==> config.mk <==
export PLATFORM = ihp-sg13g2
export DESIGN_NAME = fifo_wr_arbiter_flat
export DESIGN_NICKNAME = d
export VERILOG_FILES = /design/src/rtl/fifo_wr_arbiter_if.sv /design/src/rtl/fifo_wr_arbiter.sv /design/src/flat_wrapper.sv
export SDC_FILE = /design/constraint.sdc
export NUM_CORES = 1
export LEC_CHECK = 0
export BUFFER_PORTS_ARGS = -buffer_cell sg13g2_buf_2
export CAP_MARGIN = 20
export CORE_AREA = 17 17 80 83
export CTS_CLUSTER_DIAMETER = 80
export DETAILED_ROUTE_END_ITERATION = 6
export DIE_AREA = 0 0 97 100
export PLACE_DENSITY = 0.73
export SLEW_MARGIN = 15
export SYNTH_ARGS = -nofsm -noshare
export SYNTH_HDL_FRONTEND = slang
export SYNTH_SLANG_ARGS = --single-unit
==> constraint.sdc <==
create_clock -name wclk -period 1.3 [get_ports wclk]
set_input_delay 0 -clock wclk [delete_from_list [all_inputs] [get_ports wclk]]
set_output_delay 0 -clock wclk [all_outputs]
set_load 0.02 [all_outputs]
==> src/rtl/fifo_wr_arbiter_if.sv <==
// Shared write-port bundle between the requesters, the FIFO write side and the round-robin arbiter.
interface fifo_wr_arbiter_if #(
    parameter int unsigned DSIZE = 8,
    parameter int unsigned NREQ  = 4
) ();
    localparam int unsigned IW = $clog2(NREQ);

    logic [NREQ-1:0]       req_valid;
    logic [NREQ*DSIZE-1:0] req_data;
    logic [NREQ-1:0]       req_last;
    logic [NREQ-1:0]       req_ready;
    logic                  wfull;
    logic                  winc;
    logic [DSIZE-1:0]      wdata;
    logic [IW-1:0]         grant_id;
    logic                  busy;

    modport master (
        output req_valid, req_data, req_last, wfull,
        input  req_ready, winc, wdata, grant_id, busy
    );

    modport slave (
        input  req_valid, req_data, req_last, wfull,
        output req_ready, winc, wdata, grant_id, busy
    );
endinterface

==> src/rtl/fifo_wr_arbiter.sv <==
// Round-robin arbiter sharing one FIFO write port among NREQ requesters in bursts of up to BURST beats.
module fifo_wr_arbiter #(
    parameter int unsigned DSIZE = 8,
    parameter int unsigned NREQ  = 4,
    parameter int unsigned BURST = 4
) (
    input  logic               wclk,
    input  logic               wrst,
    fifo_wr_arbiter_if.slave   bus
);
    localparam int unsigned IW = $clog2(NREQ);
    localparam int unsigned CW = $clog2(BURST + 1);

    typedef enum logic {IDLE, OWN} state_t;

    state_t        state;
    logic [IW-1:0] rr_ptr;
    logic [IW-1:0] owner;
    logic [IW-1:0] owner_nxt;
    logic [IW-1:0] pick;
    logic [CW-1:0] beat_cnt;
    logic          own;
    logic          last_beat;

    // First valid requester scanning rr_ptr, rr_ptr+1, ... modulo NREQ
    always_comb begin
        int unsigned idx;
        idx  = 0;
        pick = rr_ptr;
        for (int k = int'(NREQ) - 1; k >= 0; k--) begin
            idx = 32'(rr_ptr) + 32'(k);
            if (idx >= NREQ) idx = idx - NREQ;
            if (bus.req_valid[IW'(idx)]) pick = IW'(idx);
        end
    end

    always_comb begin
        owner_nxt = (owner == IW'(NREQ - 1)) ? '0 : owner + IW'(1);
        last_beat = bus.req_last[owner] || (beat_cnt == CW'(BURST - 1));
    end

    // Write-port outputs follow the owner directly so a beat moves in the cycle it is offered
    always_comb begin
        own           = (state == OWN) && !wrst;
        bus.winc      = own && bus.req_valid[owner] && !bus.wfull;
        bus.req_ready = '0;
        if (bus.winc) bus.req_ready[owner] = 1'b1;
        bus.wdata     = own ? bus.req_data[32'(owner) * DSIZE +: DSIZE] : '0;
        bus.grant_id  = wrst ? '0 : owner;
        bus.busy      = own;
    end

    always_ff @(posedge wclk) begin
        if (wrst) begin
            state    <= IDLE;
            rr_ptr   <= '0;
            owner    <= '0;
            beat_cnt <= '0;
        end else begin
            case (state)
                IDLE: begin
                    if (|bus.req_valid) begin
                        owner    <= pick;
                        beat_cnt <= '0;
                        state    <= OWN;
                    end
                end
                OWN: begin
                    // wfull with valid data holds the grant and the count unchanged
                    if (bus.winc) begin
                        beat_cnt <= beat_cnt + CW'(1);
                        if (last_beat) begin
                            state  <= IDLE;
                            rr_ptr <= owner_nxt;
                        end
                    end else if (!bus.req_valid[owner]) begin
                        state  <= IDLE;
                        rr_ptr <= owner_nxt;
                    end
                end
                default: state <= IDLE;
            endcase
        end
    end
endmodule

==> src/flat_wrapper.sv <==
// flat-port wrapper written by rule: the top's interface ports become plain ports
module fifo_wr_arbiter_flat 
#(
    parameter int unsigned DSIZE = 8,
    parameter int unsigned NREQ  = 4,
    parameter int unsigned BURST = 4
)
  (wclk, wrst, bus_req_valid, bus_req_data, bus_req_last, bus_wfull, bus_req_ready, bus_winc, bus_wdata, bus_grant_id, bus_busy);
  fifo_wr_arbiter_if #(.DSIZE(DSIZE), .NREQ(NREQ)) bus_i ();
  input  logic wclk;
  input  logic wrst;
  input wire logic [$bits(bus_i.req_valid)-1:0] bus_req_valid;
  input wire logic [$bits(bus_i.req_data)-1:0] bus_req_data;
  input wire logic [$bits(bus_i.req_last)-1:0] bus_req_last;
  input wire logic [$bits(bus_i.wfull)-1:0] bus_wfull;
  output wire logic [$bits(bus_i.req_ready)-1:0] bus_req_ready;
  output wire logic [$bits(bus_i.winc)-1:0] bus_winc;
  output wire logic [$bits(bus_i.wdata)-1:0] bus_wdata;
  output wire logic [$bits(bus_i.grant_id)-1:0] bus_grant_id;
  output wire logic [$bits(bus_i.busy)-1:0] bus_busy;
  assign bus_i.req_valid = bus_req_valid;
  assign bus_i.req_data = bus_req_data;
  assign bus_i.req_last = bus_req_last;
  assign bus_i.wfull = bus_wfull;
  assign bus_req_ready = bus_i.req_ready;
  assign bus_winc = bus_i.winc;
  assign bus_wdata = bus_i.wdata;
  assign bus_grant_id = bus_i.grant_id;
  assign bus_busy = bus_i.busy;
  fifo_wr_arbiter #(.DSIZE(DSIZE), .NREQ(NREQ), .BURST(BURST)) u_core (.wclk(wclk), .wrst(wrst), .bus(bus_i));
endmodule
After elaboration in Yosys (flattened, before gate mapping)

Cells that the tools add are included.

Bits in registers: 8
Latch bits: 0
Memory bits (writable): 0
ROM bits: 0
Input bits: 43
Output and inout bits: 16
Word-level logic and storage cells: 79
Memories kept: 0

$add $sub $neg: 9
Multipliers: 0
Div/mod/pow operators: 0
Magnitude comparators: 10
Equality and inequality tests: 6
Shift operators: 1
Multiplexer cells: 37
Bitwise logic cells: 1
Reduce and logical (&&, ||, !) cells: 11

Operators by type and width:

| cell                                                              | number |
|---|---|
| indexed part select 32 x 6 -> 8 bit                               | 1 |
| 2-to-1 mux 2 bit                                                  | 13 |
| less-than comparator 2 x 3 -> 1 bit, second input constant        | 5 |
| binary-select mux 1 bit (select 2 bit)                            | 6 |
| 2-to-1 mux 1 bit                                                  | 11 |
| greater-or-equal comparator 3 bit, second input constant          | 3 |
| 2-to-1 mux 8 bit                                                  | 1 |
| subtractor 2 x 1 -> 2 bit, second input constant                  | 4 |
| adder 2 x 2 -> 3 bit, second input constant                       | 2 |
| 2-to-1 mux 3 bit                                                  | 2 |
| case mux 3 bit (2 select lines)                                   | 1 |
| logical AND 1 bit                                                 | 4 |
| 2-to-1 mux 4 bit                                                  | 1 |
| inequality test 2 x 1 -> 1 bit, second input constant             | 2 |
| inequality test 2 bit, second input constant                      | 2 |
| AND reduction 2 bit                                               | 2 |
| OR reduction 4 bit                                                | 1 |
| adder 2 x 1 -> 3 bit, second input constant                       | 1 |
| adder 3 x 1 -> 3 bit, second input constant                       | 1 |
| equality test 3 x 2 -> 1 bit, second input constant               | 1 |
| greater-or-equal comparator 2 x 3 -> 1 bit, second input constant | 1 |
| AND reduction 3 bit                                               | 1 |
| adder 2 x 1 -> 2 bit, second input constant                       | 1 |
| demux 1 bit (select 2 bit)                                        | 1 |
| other kinds (6)                                                   | 7 |

Longest topological paths before layout

Gate-level depths: netlist of the first run.

Depth in word-level cells: 9
Depth in mapped cells: 7
Depth with buffers taken out: 5

Worst setup path before layout of the first run

No wires, ideal clock.

Path kind: register to register
Start point: reg u_core.owner[0]
End point: reg u_core.beat_cnt[1]
Setup time: 121 ps
Data arrival time: 858 ps
Data required time: 1179 ps
Slack: 321 ps
Stages on the path, launching flop included: 8
Path buffers: 2
Path through: dfrbpq_1 > buf_8 > mux4_1 > nand3_1 > buf_4 > inv_4 > nand4_1 > nand3_1

Cells in the longest elaborated chain, start to end: 6

Ends and longest elaborated chain:

| item                                   | line                  | source |
|---|---|---|
| start, declared                        | fifo_wr_arbiter.sv:18 | `logic [IW-1:0] owner;` |
| start signal, assigned                 | fifo_wr_arbiter.sv:63 | `owner <= pick;` |
| binary-select mux 1 bit (select 2 bit) | fifo_wr_arbiter.sv:45 | `bus.winc = own && bus.req_valid[owner] && !bus.wfull;` |
| 2-to-1 mux 1 bit (not written as such) | fifo_wr_arbiter.sv:45 |  |
| logical AND 1 bit (2 in series)        | fifo_wr_arbiter.sv:45 |  |
| via bus_winc                           | flat_wrapper.sv:17    | `output wire logic [$bits(bus_i.winc)-1:0] bus_winc;` |
| inequality test 2 bit (no line)        | --                    |  |
| AND reduction 2 bit (no line)          | --                    |  |
| end signal, assigned                   | fifo_wr_arbiter.sv:71 | `beat_cnt <= beat_cnt + CW'(1);` |
| end, declared                          | fifo_wr_arbiter.sv:21 | `logic [CW-1:0] beat_cnt;` |

The timed path passes the listed nets, and every way through them passes these cells. The select of a mux whose other input is x is not followed.
A chain may end at the register's enable or synchronous reset.

Worst setup path in the final report of the first run

Start point: reg u_core.owner[0]
End point: out bus_wdata[6]

Cells in the longest elaborated chain, start to end: 2

Ends and longest elaborated chain:

| item                                | line                  | source |
|---|---|---|
| indexed part select 32 x 6 -> 8 bit | fifo_wr_arbiter.sv:48 | `bus.wdata = own ? bus.req_data[32'(owner) * DSIZE +: DSIZE] : '0;` |
| 2-to-1 mux 8 bit                    | fifo_wr_arbiter.sv:48 |  |
| end, declared                       | flat_wrapper.sv:18    | `output wire logic [$bits(bus_i.wdata)-1:0] bus_wdata;` |

No other way between the ends.

==> results of run 1 <==
[worst paths after layout]
kind                            from                 end  slack [ns]
setup reg to reg     u_core.owner[0]  u_core.beat_cnt[1]        0.19
hold / removal      bus_req_valid[1]     u_core.owner[1]        0.11
setup / recovery     u_core.owner[0]        bus_wdata[6]        0.14
hold reg to reg   u_core.beat_cnt[2]  u_core.beat_cnt[2]        0.32
[worst reg2reg max path, stage by stage (launching register included)]
cell and delay [ns]:
dfrbpq_1 0.28, mux4_1 0.33, nand3_1 0.07, buf_1 0.14
nand4_1 0.13, nand3_1 0.06
[layout by cell type (no fill, tap or decap)]
cell type and instances:
a21o_1 1, a21oi_1 11, a221oi_1 3, and2_1 12, and3_1 3, buf_1 8, buf_2 61, dfrbpq_1 8
dlygate4sd3_1 1, inv_1 11, inv_4 1, mux4_1 10, nand2_1 2, nand2b_1 2, nand3_1 7, nand3b_1 1
nand4_1 2, nor2_1 5, nor2b_2 1, nor3_1 7, nor4_1 1, o21ai_1 5, or2_1 1, tiehi 8
xnor2_1 1, xor2_1 1
[logic make-up after synthesis]
kind of cell / Yosys count
simple gates: 44
xor+xnor: 2
other cells: 1
flops: 8
buf+inv: 20
compound gates: 20
mux: 10
[per-layer routing]
| metal | GRT usage (%) | vias to the layer above | part of all wire [%] | wire length [um] |
|---|---|---|---|---|
| Metal1 | - | 527 | - | - |
| Metal2 | 14.0 | 440 | 45 | 2000 |
| Metal3 | 11.3 | 17 | 54 | 2400 |
| Metal4 | 0.107 | 0 | 1.5 | 66 |
| Metal5 | 0 | - | 0 | 0 |
[stage by stage]
stage	setup WS, ns	hold slack, ns	area (um2)
CTS	0.117	0.106	2170
global route	0.0183	0.115	2170
finish	0.140	0.109	2170
floorplan	0.321	0.145	1630
global placement	0.216	0.147	2120
detailed placement	0.149	0.155	2120
[flip-flops by register name (all words and copies together) (netlist names)]
name / flops
u_core.beat_cnt: 3
u_core.owner: 2
u_core.rr_ptr: 2
u_core.state: 1
[power groups by stage]
stage	clock (uW)	combinational (uW)	sequential (uW)
2_1_floorplan	0	195	370
3_3_place_gp	0	267	379
3_5_place_dp	0	273	380
4_1_cts	106	276	374
5_1_grt	116	297	376
6_report	101	276	374
[final cells by class]
class,instances,share of cell area [%]
clock buffers,3,1.25
flip-flops and latches,8,18.1
tie cells,8,2.68
multi-input cells,76,47.1
inverters,12,3.26
repair buffers,67,27.7
[timing repair]
action / CTS / global route
setup endpoints to repair: 4 / 0
hold buffers: 1 / 0
setup buffers: 1 / 0
hold endpoints to repair: 1 / 0
==> results.ini, run 1 <==
[sta]
setup_viol=0
worst_slew_pin_slew_ns=0.249
finalCritPeriodShare_pct=89.2
slew_viol_final=0
rsz0062_at_grt=false
drv_fanout=0
hold_violations=0
fin_crit_ns=1.16
finClkSkew_ns=0.00382
fin_tns_setup_ns=0
max_freq_mhz=862
max_slew_margin_pct=90.1

[pwr]
p_per_area_nw_per_um2=346
total_power_uw=751
peakVddDrop_uv=2900
pwr-share-clk_pct=13.4
cellLeakagePower_uw=0.112
p_sw_uw=196
p_comb_share_pct=36.8
p_seq_share_pct=49.8
switching_share_pct=26.0
internal_power_uw=555

[clock_tree]
cts_resized=0
cts_buffer_depth=2
cts_max_level=1
cts-root-buf=buf_2
clock-sinks=8
cts_buffers=3
cts_tree=done
clk_latency_ns=0.15
path_clk_slew_ns=0.05

[finish]
syn_to_final_growth_pct=37.6
regArea_um2=392
drive_above_1_share_pct=36.2
final_core_util_pct=57.5
antenna_cells=0
multi_input_area_um2=1020
final_cells=174
fillers=219
layout.nets=219

[worst_setup_path]
crit_family=buffers and inverters
crit_buf_inv=2
end_kind=output pin
reg2reg_depth=5
cp_max_fo=7
startpoint_type=flip-flop
arrival_ns=1.16
crit_required_ns=1.30
slowest_stage=mux4_1
cp_num_cells=4
slowest_delay_ns=0.29
worstSetupPathType=reg2out
crit_chain=buf_1 > mux4_1 > and2_1 > buf_2

[die]
dieArea_um2=9700
start_util_pct=41.8
tap_cells=0
row_count=16
die_h_um=100
io_pins=59
core_um2=3770
die-width_um=97

[placed_design]
globalplace.congestion=0.528
place_hpwl_um=3930
portBuffers=58
placed_cells=169

[grt]
antenna_found_initial=0
grt_overflow=0
grt_pass1_vias=1013
grt_use_total_pct=6.27
grt_max_degree=9
grt_pass1_wl_um=6540

[route]
wl_um=4470
viasPerCell=5.66
avgRoutedWirePerCell_um=25.7
dr.pass1.iters=4
antenna_left=0
vias=984
initialDrtViolationCount=59
post-route-drc-count=0

[synthesis]
synth_xor_xnor_area_share_pct=1.84
yosysTopAreaCell=dfrbpq_1
synth_compound_area_share_pct=12.8
synth_seq_cells=8
synth_ff_type=dfrbpq_1
synthesis.area_um2=1580
yosys-top-cells-area=dfrbpq_1, mux4_1, and2_1, a21oi_1, nand3_1
syn_avg_cell_area_um2=15.0
synth_comb_area_leader=simple AND/OR/NAND/NOR gates
synthMuxAreaShare_pct=24.2
synthCells=105
yosysMostFrequentCell=and2_1
synth-simple-area-share_pct=26.0
ys_types=27
synth_top_cell_area_share_pct=24.9
ys.warnings.count=1
synth_common_cells=and2_1, a21oi_1, inv_1, mux4_1, dfrbpq_1
ys_seq_area_share_pct=24.9

[hold_path]
hold_class=in2reg
holdPathStages=4

[flow_run]
maxCapViolCount=0

[run_status]
outcome=finished clean

No activity file was read; power rests on OpenSTA's default activity.
==> run 2, diff against run 1 <==
- PLACE_DENSITY: 0.73 -> 0.8
- TNS_END_PERCENT: not set -> 20
==> run 2 against run 1 <==
Sequential share of layout area is 0.28 points lower. Total power is 2.2% higher. First-iteration DRC count is 110% higher. Sequential power is 1% lower. Global-route usage is 0.35 points higher. Clock-buffer cell count stayed put. Largest power group unchanged.
==> results.ini, run 2 (synthesis results as in run 1) <==
[route]
antenna_left=0  ; unchanged
initialDrtViolationCount=126  ; +110%
wl_um=4650  ; +4.1%
dr.pass1.iters=4  ; unchanged
post-route-drc-count=0  ; unchanged
avgRoutedWirePerCell_um=26.0  ; +1.2%
viasPerCell=5.82  ; +2.9%
vias=1042  ; +5.9%

[placed_design]
place_hpwl_um=4110  ; +4.5%
portBuffers=58  ; unchanged
globalplace.congestion=0.554  ; +4.9%
placed_cells=172  ; +1.8%

[clock_tree]
cts-root-buf=buf_2
cts_hold_buf=0  ; -1
cts_buffers=3  ; unchanged
cts_tree=done
clk_latency_ns=0.16  ; about the same
path_clk_slew_ns=0.06  ; about the same
cts_buffer_depth=2  ; unchanged
cts_max_level=1  ; unchanged
clock-sinks=8  ; unchanged

[die]
core_um2=3770  ; unchanged
die-width_um=97  ; unchanged
tap_cells=0  ; unchanged
die_h_um=100  ; unchanged
row_count=16  ; unchanged
start_util_pct=41.8  ; unchanged
dieArea_um2=9700  ; unchanged
io_pins=59  ; unchanged

[finish]
fillers=213  ; -2.7%
regArea_um2=392  ; unchanged
layout_common_cells=buf_2, and2_1, inv_1, a21oi_1
largest_register=u_core.beat_cnt
syn_to_final_growth_pct=39.8
antenna_cells=0  ; unchanged
layout.nets=224  ; +2.3%
final_cells=179  ; +2.9%
largest_reg_flops=3  ; unchanged
drive_above_1_share_pct=37.4  ; +1.2 points
mostFrequentLayoutCell=buf_2
multi_input_area_um2=1020  ; unchanged
largestRegisters=u_core.beat_cnt: 3 flops, u_core.owner: 2 flops, u_core.rr_ptr: 2 flops

[worst_setup_path]
reg2reg_depth=5  ; unchanged
crit_required_ns=1.30  ; about the same
worstSetupPathType=reg2out
end_kind=output pin
cp_max_fo=5  ; -2
startpoint_type=flip-flop
arrival_ns=1.23  ; +0.07 ns

[sta]
fin_tns_setup_ns=0  ; unchanged
fin_crit_ns=1.23  ; +0.0664 ns
max_freq_mhz=816  ; -5.4%
hold_violations=0  ; unchanged
worst_slew_pin_slew_ns=0.223  ; -0.0260 ns
finalCritPeriodShare_pct=94.3  ; +5.1 points
finClkSkew_ns=0.00490  ; +0.00107 ns
drv_fanout=0  ; unchanged
max_slew_margin_pct=91.1  ; +1.0 points
slew_viol_final=0  ; unchanged
whs_ns=0.105  ; -0.00401 ns
setup_viol=0  ; unchanged

[hold_path]
hold_class=in2reg
holdPathStages=4  ; unchanged

[pwr]
p_comb_share_pct=38.2  ; +1.4 points
p_per_area_nw_per_um2=348  ; +0.58%
peakVddDrop_uv=3350  ; +16%
switching_share_pct=27.0  ; +0.95 points
pwr-share-clk_pct=13.7  ; +0.3 points
cellLeakagePower_uw=0.110  ; -1.6%
p_sw_uw=207  ; +5.9%
p_seq_share_pct=48.0  ; -1.8 points
internal_power_uw=560  ; +0.87%

[grt]
antenna_found_initial=0  ; unchanged
grt_pass1_wl_um=6850  ; +4.8%
grt_overflow=0  ; unchanged
grt_use_total_pct=6.62  ; +0.35 points
grt_pass1_vias=995  ; -1.8%
grt_max_degree=9  ; unchanged

[run_status]
outcome=finished clean

[flow_run]
maxCapViolCount=0  ; unchanged

[run 2: cell count changes in the layout (fill, tap and decap cells not counted)]
cell	before	now
buf_1	8	10
buf_2	61	65
dlygate4sd3_1	1	0
[run 2: worst max-delay path: stages (launching register included)]
cell and delay, ns:
dfrbpq_1 0.20, mux4_1 0.25, nand3_1 0.23, buf_2 0.15
nor3_1 0.10, buf_2 0.13
[run 2: layout make-up]
type	count	area share [%]
multi-input combinational	76	46.3
timing repair buffer	72	28.8
sequential	8	17.8
inverter	12	3.21
tie	8	2.63
clock buffer	3	1.23
[run 2: routing by layer]
metal   vias up  global-route usage, %  wire, um
Metal5        -                      0         0
Metal4        0                      0       165
Metal3       44                   10.3      2240
Metal2      465                   17.3      2250
Metal1      533                      -         -
[run 2: stage by stage]
stage          util, %  area, um2  power, uW  setup WS (ns)
2_1_floorplan        -       1630        566          0.321
3_3_place_gp      56.7       2140        645          0.267
3_5_place_dp      56.7       2140        657          0.208
4_1_cts           57.5       2170        760         0.0199
5_1_grt           58.4       2200        805       -0.00547
6_report          58.4       2200        768         0.0741
[run 2: repair_timing]
action	4_1_cts	5_1_grt
setup buffers	0	4
endpoints found under the setup margin	0	11
endpoints found under the hold margin	0	0
gates resized for setup	0	4
[run 2: power groups by stage]
stage	clock network, uW	registers [uW]	logic, uW
after floorplan	0	370	195
after global placement	0	374	272
after detailed placement	0	374	283
after CTS	107	369	284
after global routing	118	370	317
final	105	369	293
[run 2: final timing paths]
| kind | slack (ns) | startpoint | end |
|---|---|---|---|
| setup / recovery | 0.07 | u_core.owner[0] | bus_req_ready[1] |
| hold / removal | 0.10 | bus_req_valid[1] | u_core.owner[1] |
| setup reg to reg | 0.25 | u_core.owner[0] | u_core.beat_cnt[1] |
| hold reg to reg | 0.32 | u_core.beat_cnt[2] | u_core.beat_cnt[2] |
==> run 3, diff against run 2 <==
- SETUP_SLACK_MARGIN: not set -> 0.3
- SLEW_MARGIN: 15 -> 25
==> run 3 against run 2 <==
Die area did not move. Register-to-register slack improved by 0.05 ns. Sequential cell count is the same. Worst setup slack better by 0.20 ns. Sequential power barely moved. First-iteration DRC count rose by 26%. Final area grew 3.8%. Maximum frequency is 20% higher. Sequential share of layout area is 0.49 points lower. Wire length is 2.2% higher. Clock-buffer cell count did not move. Critical endpoint unchanged.
==> results.ini, run 3 (synthesis results as in run 1) <==
[sta]
slew_viol_final=0  ; unchanged
finalCritPeriodShare_pct=78.7  ; -16 points
worst_slew_pin_slew_ns=0.164  ; -0.0596 ns
setup_viol=0  ; unchanged
drv_fanout=0  ; unchanged
max_slew_margin_pct=93.5  ; +2.4 points
finClkSkew_ns=0.00287  ; -0.00203 ns
rsz0062_at_grt=true
hold_violations=0  ; unchanged
fin_crit_ns=1.02  ; -0.203 ns
fin_tns_setup_ns=0  ; unchanged
max_freq_mhz=978  ; +20%
setup_slack_ns=0.277  ; +0.203 ns

[grt]
grt_use_total_pct=6.84  ; +0.22 points
grt_pass1_wl_um=7010  ; +2.3%
grt_overflow=0  ; unchanged
antenna_found_initial=0  ; unchanged
grt_max_degree=9  ; unchanged
grt_pass1_vias=1012  ; +1.7%

[pwr]
p_comb_share_pct=39.7  ; +1.5 points
internal_power_uw=579  ; +3.4%
p_seq_share_pct=47.0  ; -1.0 points
p_per_area_nw_per_um2=346  ; -0.54%
switching_share_pct=26.9  ; -0.087 points
p_sw_uw=213  ; +2.9%
cellLeakagePower_uw=0.107  ; -3.2%
peakVddDrop_uv=2590  ; -23%
pwr-share-clk_pct=13.4  ; -0.3 points

[clock_tree]
clock-sinks=8  ; unchanged
clk_latency_ns=0.16  ; about the same
cts_buffer_depth=2  ; unchanged
cts_tree=done
path_clk_slew_ns=0.05  ; about the same
cts_hold_buf=0  ; unchanged
cts_max_level=1  ; unchanged
cts_buffers=3  ; unchanged
cts-root-buf=buf_2

[route]
viasPerCell=6.08  ; +4.4%
avgRoutedWirePerCell_um=26.8  ; +3.3%
initialDrtViolationCount=159  ; +26%
wl_metal2_um=2240  ; -0.27%
dr.max_layer_used=Metal4
wl_um=4750  ; +2.2%
vias=1076  ; +3.3%
dr.pass1.iters=4  ; unchanged
dr_wl_metal4_um=273  ; +65%
antenna_left=0  ; unchanged
post-route-drc-count=0  ; unchanged
metal3_length_um=2240  ; -0.13%

[placed_design]
globalplace.congestion=0.554  ; unchanged
place_hpwl_um=4110  ; unchanged
pre_cts_slack_ns=0.208  ; unchanged
portBuffers=58  ; unchanged
placed_area_um2=2140  ; unchanged
placed_cells=172  ; unchanged

[finish]
antenna_cells=0  ; unchanged
largest_reg_flops=3  ; unchanged
multi_input_area_um2=1050  ; +2.8%
fillers=211  ; -0.94%
syn_to_final_growth_pct=45.1
drive_above_1_share_pct=44.6  ; +7.2 points
largest_register=u_core.beat_cnt
largestRegisters=u_core.beat_cnt: 3 flops, u_core.owner: 2 flops, u_core.rr_ptr: 2 flops
final_core_util_pct=60.6  ; +2.2 points
layout_common_cells=buf_2, and2_1, a21oi_1
design_area_um2=2290  ; +3.8%
layout.nets=222  ; -0.89%
mostFrequentLayoutCell=buf_2
regArea_um2=396  ; +0.93%
final_cells=177  ; -1.1%

[die]
row_count=16  ; unchanged
tap_cells=0  ; unchanged
io_pins=59  ; unchanged
core_um2=3770  ; unchanged
start_util_pct=41.8  ; unchanged
dieArea_um2=9700  ; unchanged
die-width_um=97  ; unchanged
die_h_um=100  ; unchanged

[hold_path]
hold_class=in2reg

[worst_setup_path]
crit_required_ns=1.30  ; about the same
worstSetupPathType=reg2out
end_kind=output pin
cp_max_fo=4  ; -1
arrival_ns=1.02  ; -0.21 ns
startpoint_type=flip-flop

[run_status]
outcome=finished clean

[flow_run]
maxCapViolCount=0  ; unchanged

run 3: final cells by class:
cell class	count	area share [%]
Inverter	12	3.17
Tie cell	8	2.54
Sequential cell	8	17.3
Clock buffer	3	1.19
Multi-Input combinational cell	76	45.9
Timing Repair Buffer	70	29.9
run 3: routing by layer:
metal | vias up | global-route usage, %
Metal1 | 533 | -
Metal5 | - | 0
Metal2 | 483 | 17.9
Metal3 | 60 | 10.4
Metal4 | 0 | 0.213
run 3: power groups by stage:
stage / sequential (uW) / combinational, uW / clock, uW
6_report: 372 / 314 / 106
4_1_cts: 371 / 299 / 107
5_1_grt: 373 / 338 / 123
3_5_place_dp: 374 / 283 / 0
2_1_floorplan: 370 / 195 / 0
3_3_place_gp: 374 / 272 / 0
run 3: critical path, stage by stage (launching register included):
cell,delay (ns)
dfrbpq_2,0.21
mux4_1,0.22
nand3_1,0.10
buf_2,0.13
nor3_2,0.08
buf_2,0.12
run 3: path summary, 6_finish.rpt:
kind | slack, ns | startpoint | depth (start not counted) | to
worst max-delay path | 0.28 | u_core.owner[0] | 5 | bus_req_ready[1]
worst min-delay path | 0.1 | bus_req_valid[1] | 4 | u_core.owner[1]
worst max register to register | 0.30 | u_core.owner[0] | 6 | u_core.beat_cnt[1]
worst min register to register | 0.32 | u_core.beat_cnt[2] | 2 | u_core.beat_cnt[2]
run 3: per-stage QoR:
stage	total power [uW]	hold WS, ns
global placement	645	0.207
finish	792	0.0986
floorplan	566	0.145
detailed placement	657	0.209
CTS	777	0.0991
global route	834	0.104
run 3: what timing repair did:
item,in CTS,in global routing
gates resized for setup,14,10
pin swaps,1,0
setup endpoints to repair,21,19
endpoints found under the hold margin,0,0
setup buffers,2,0
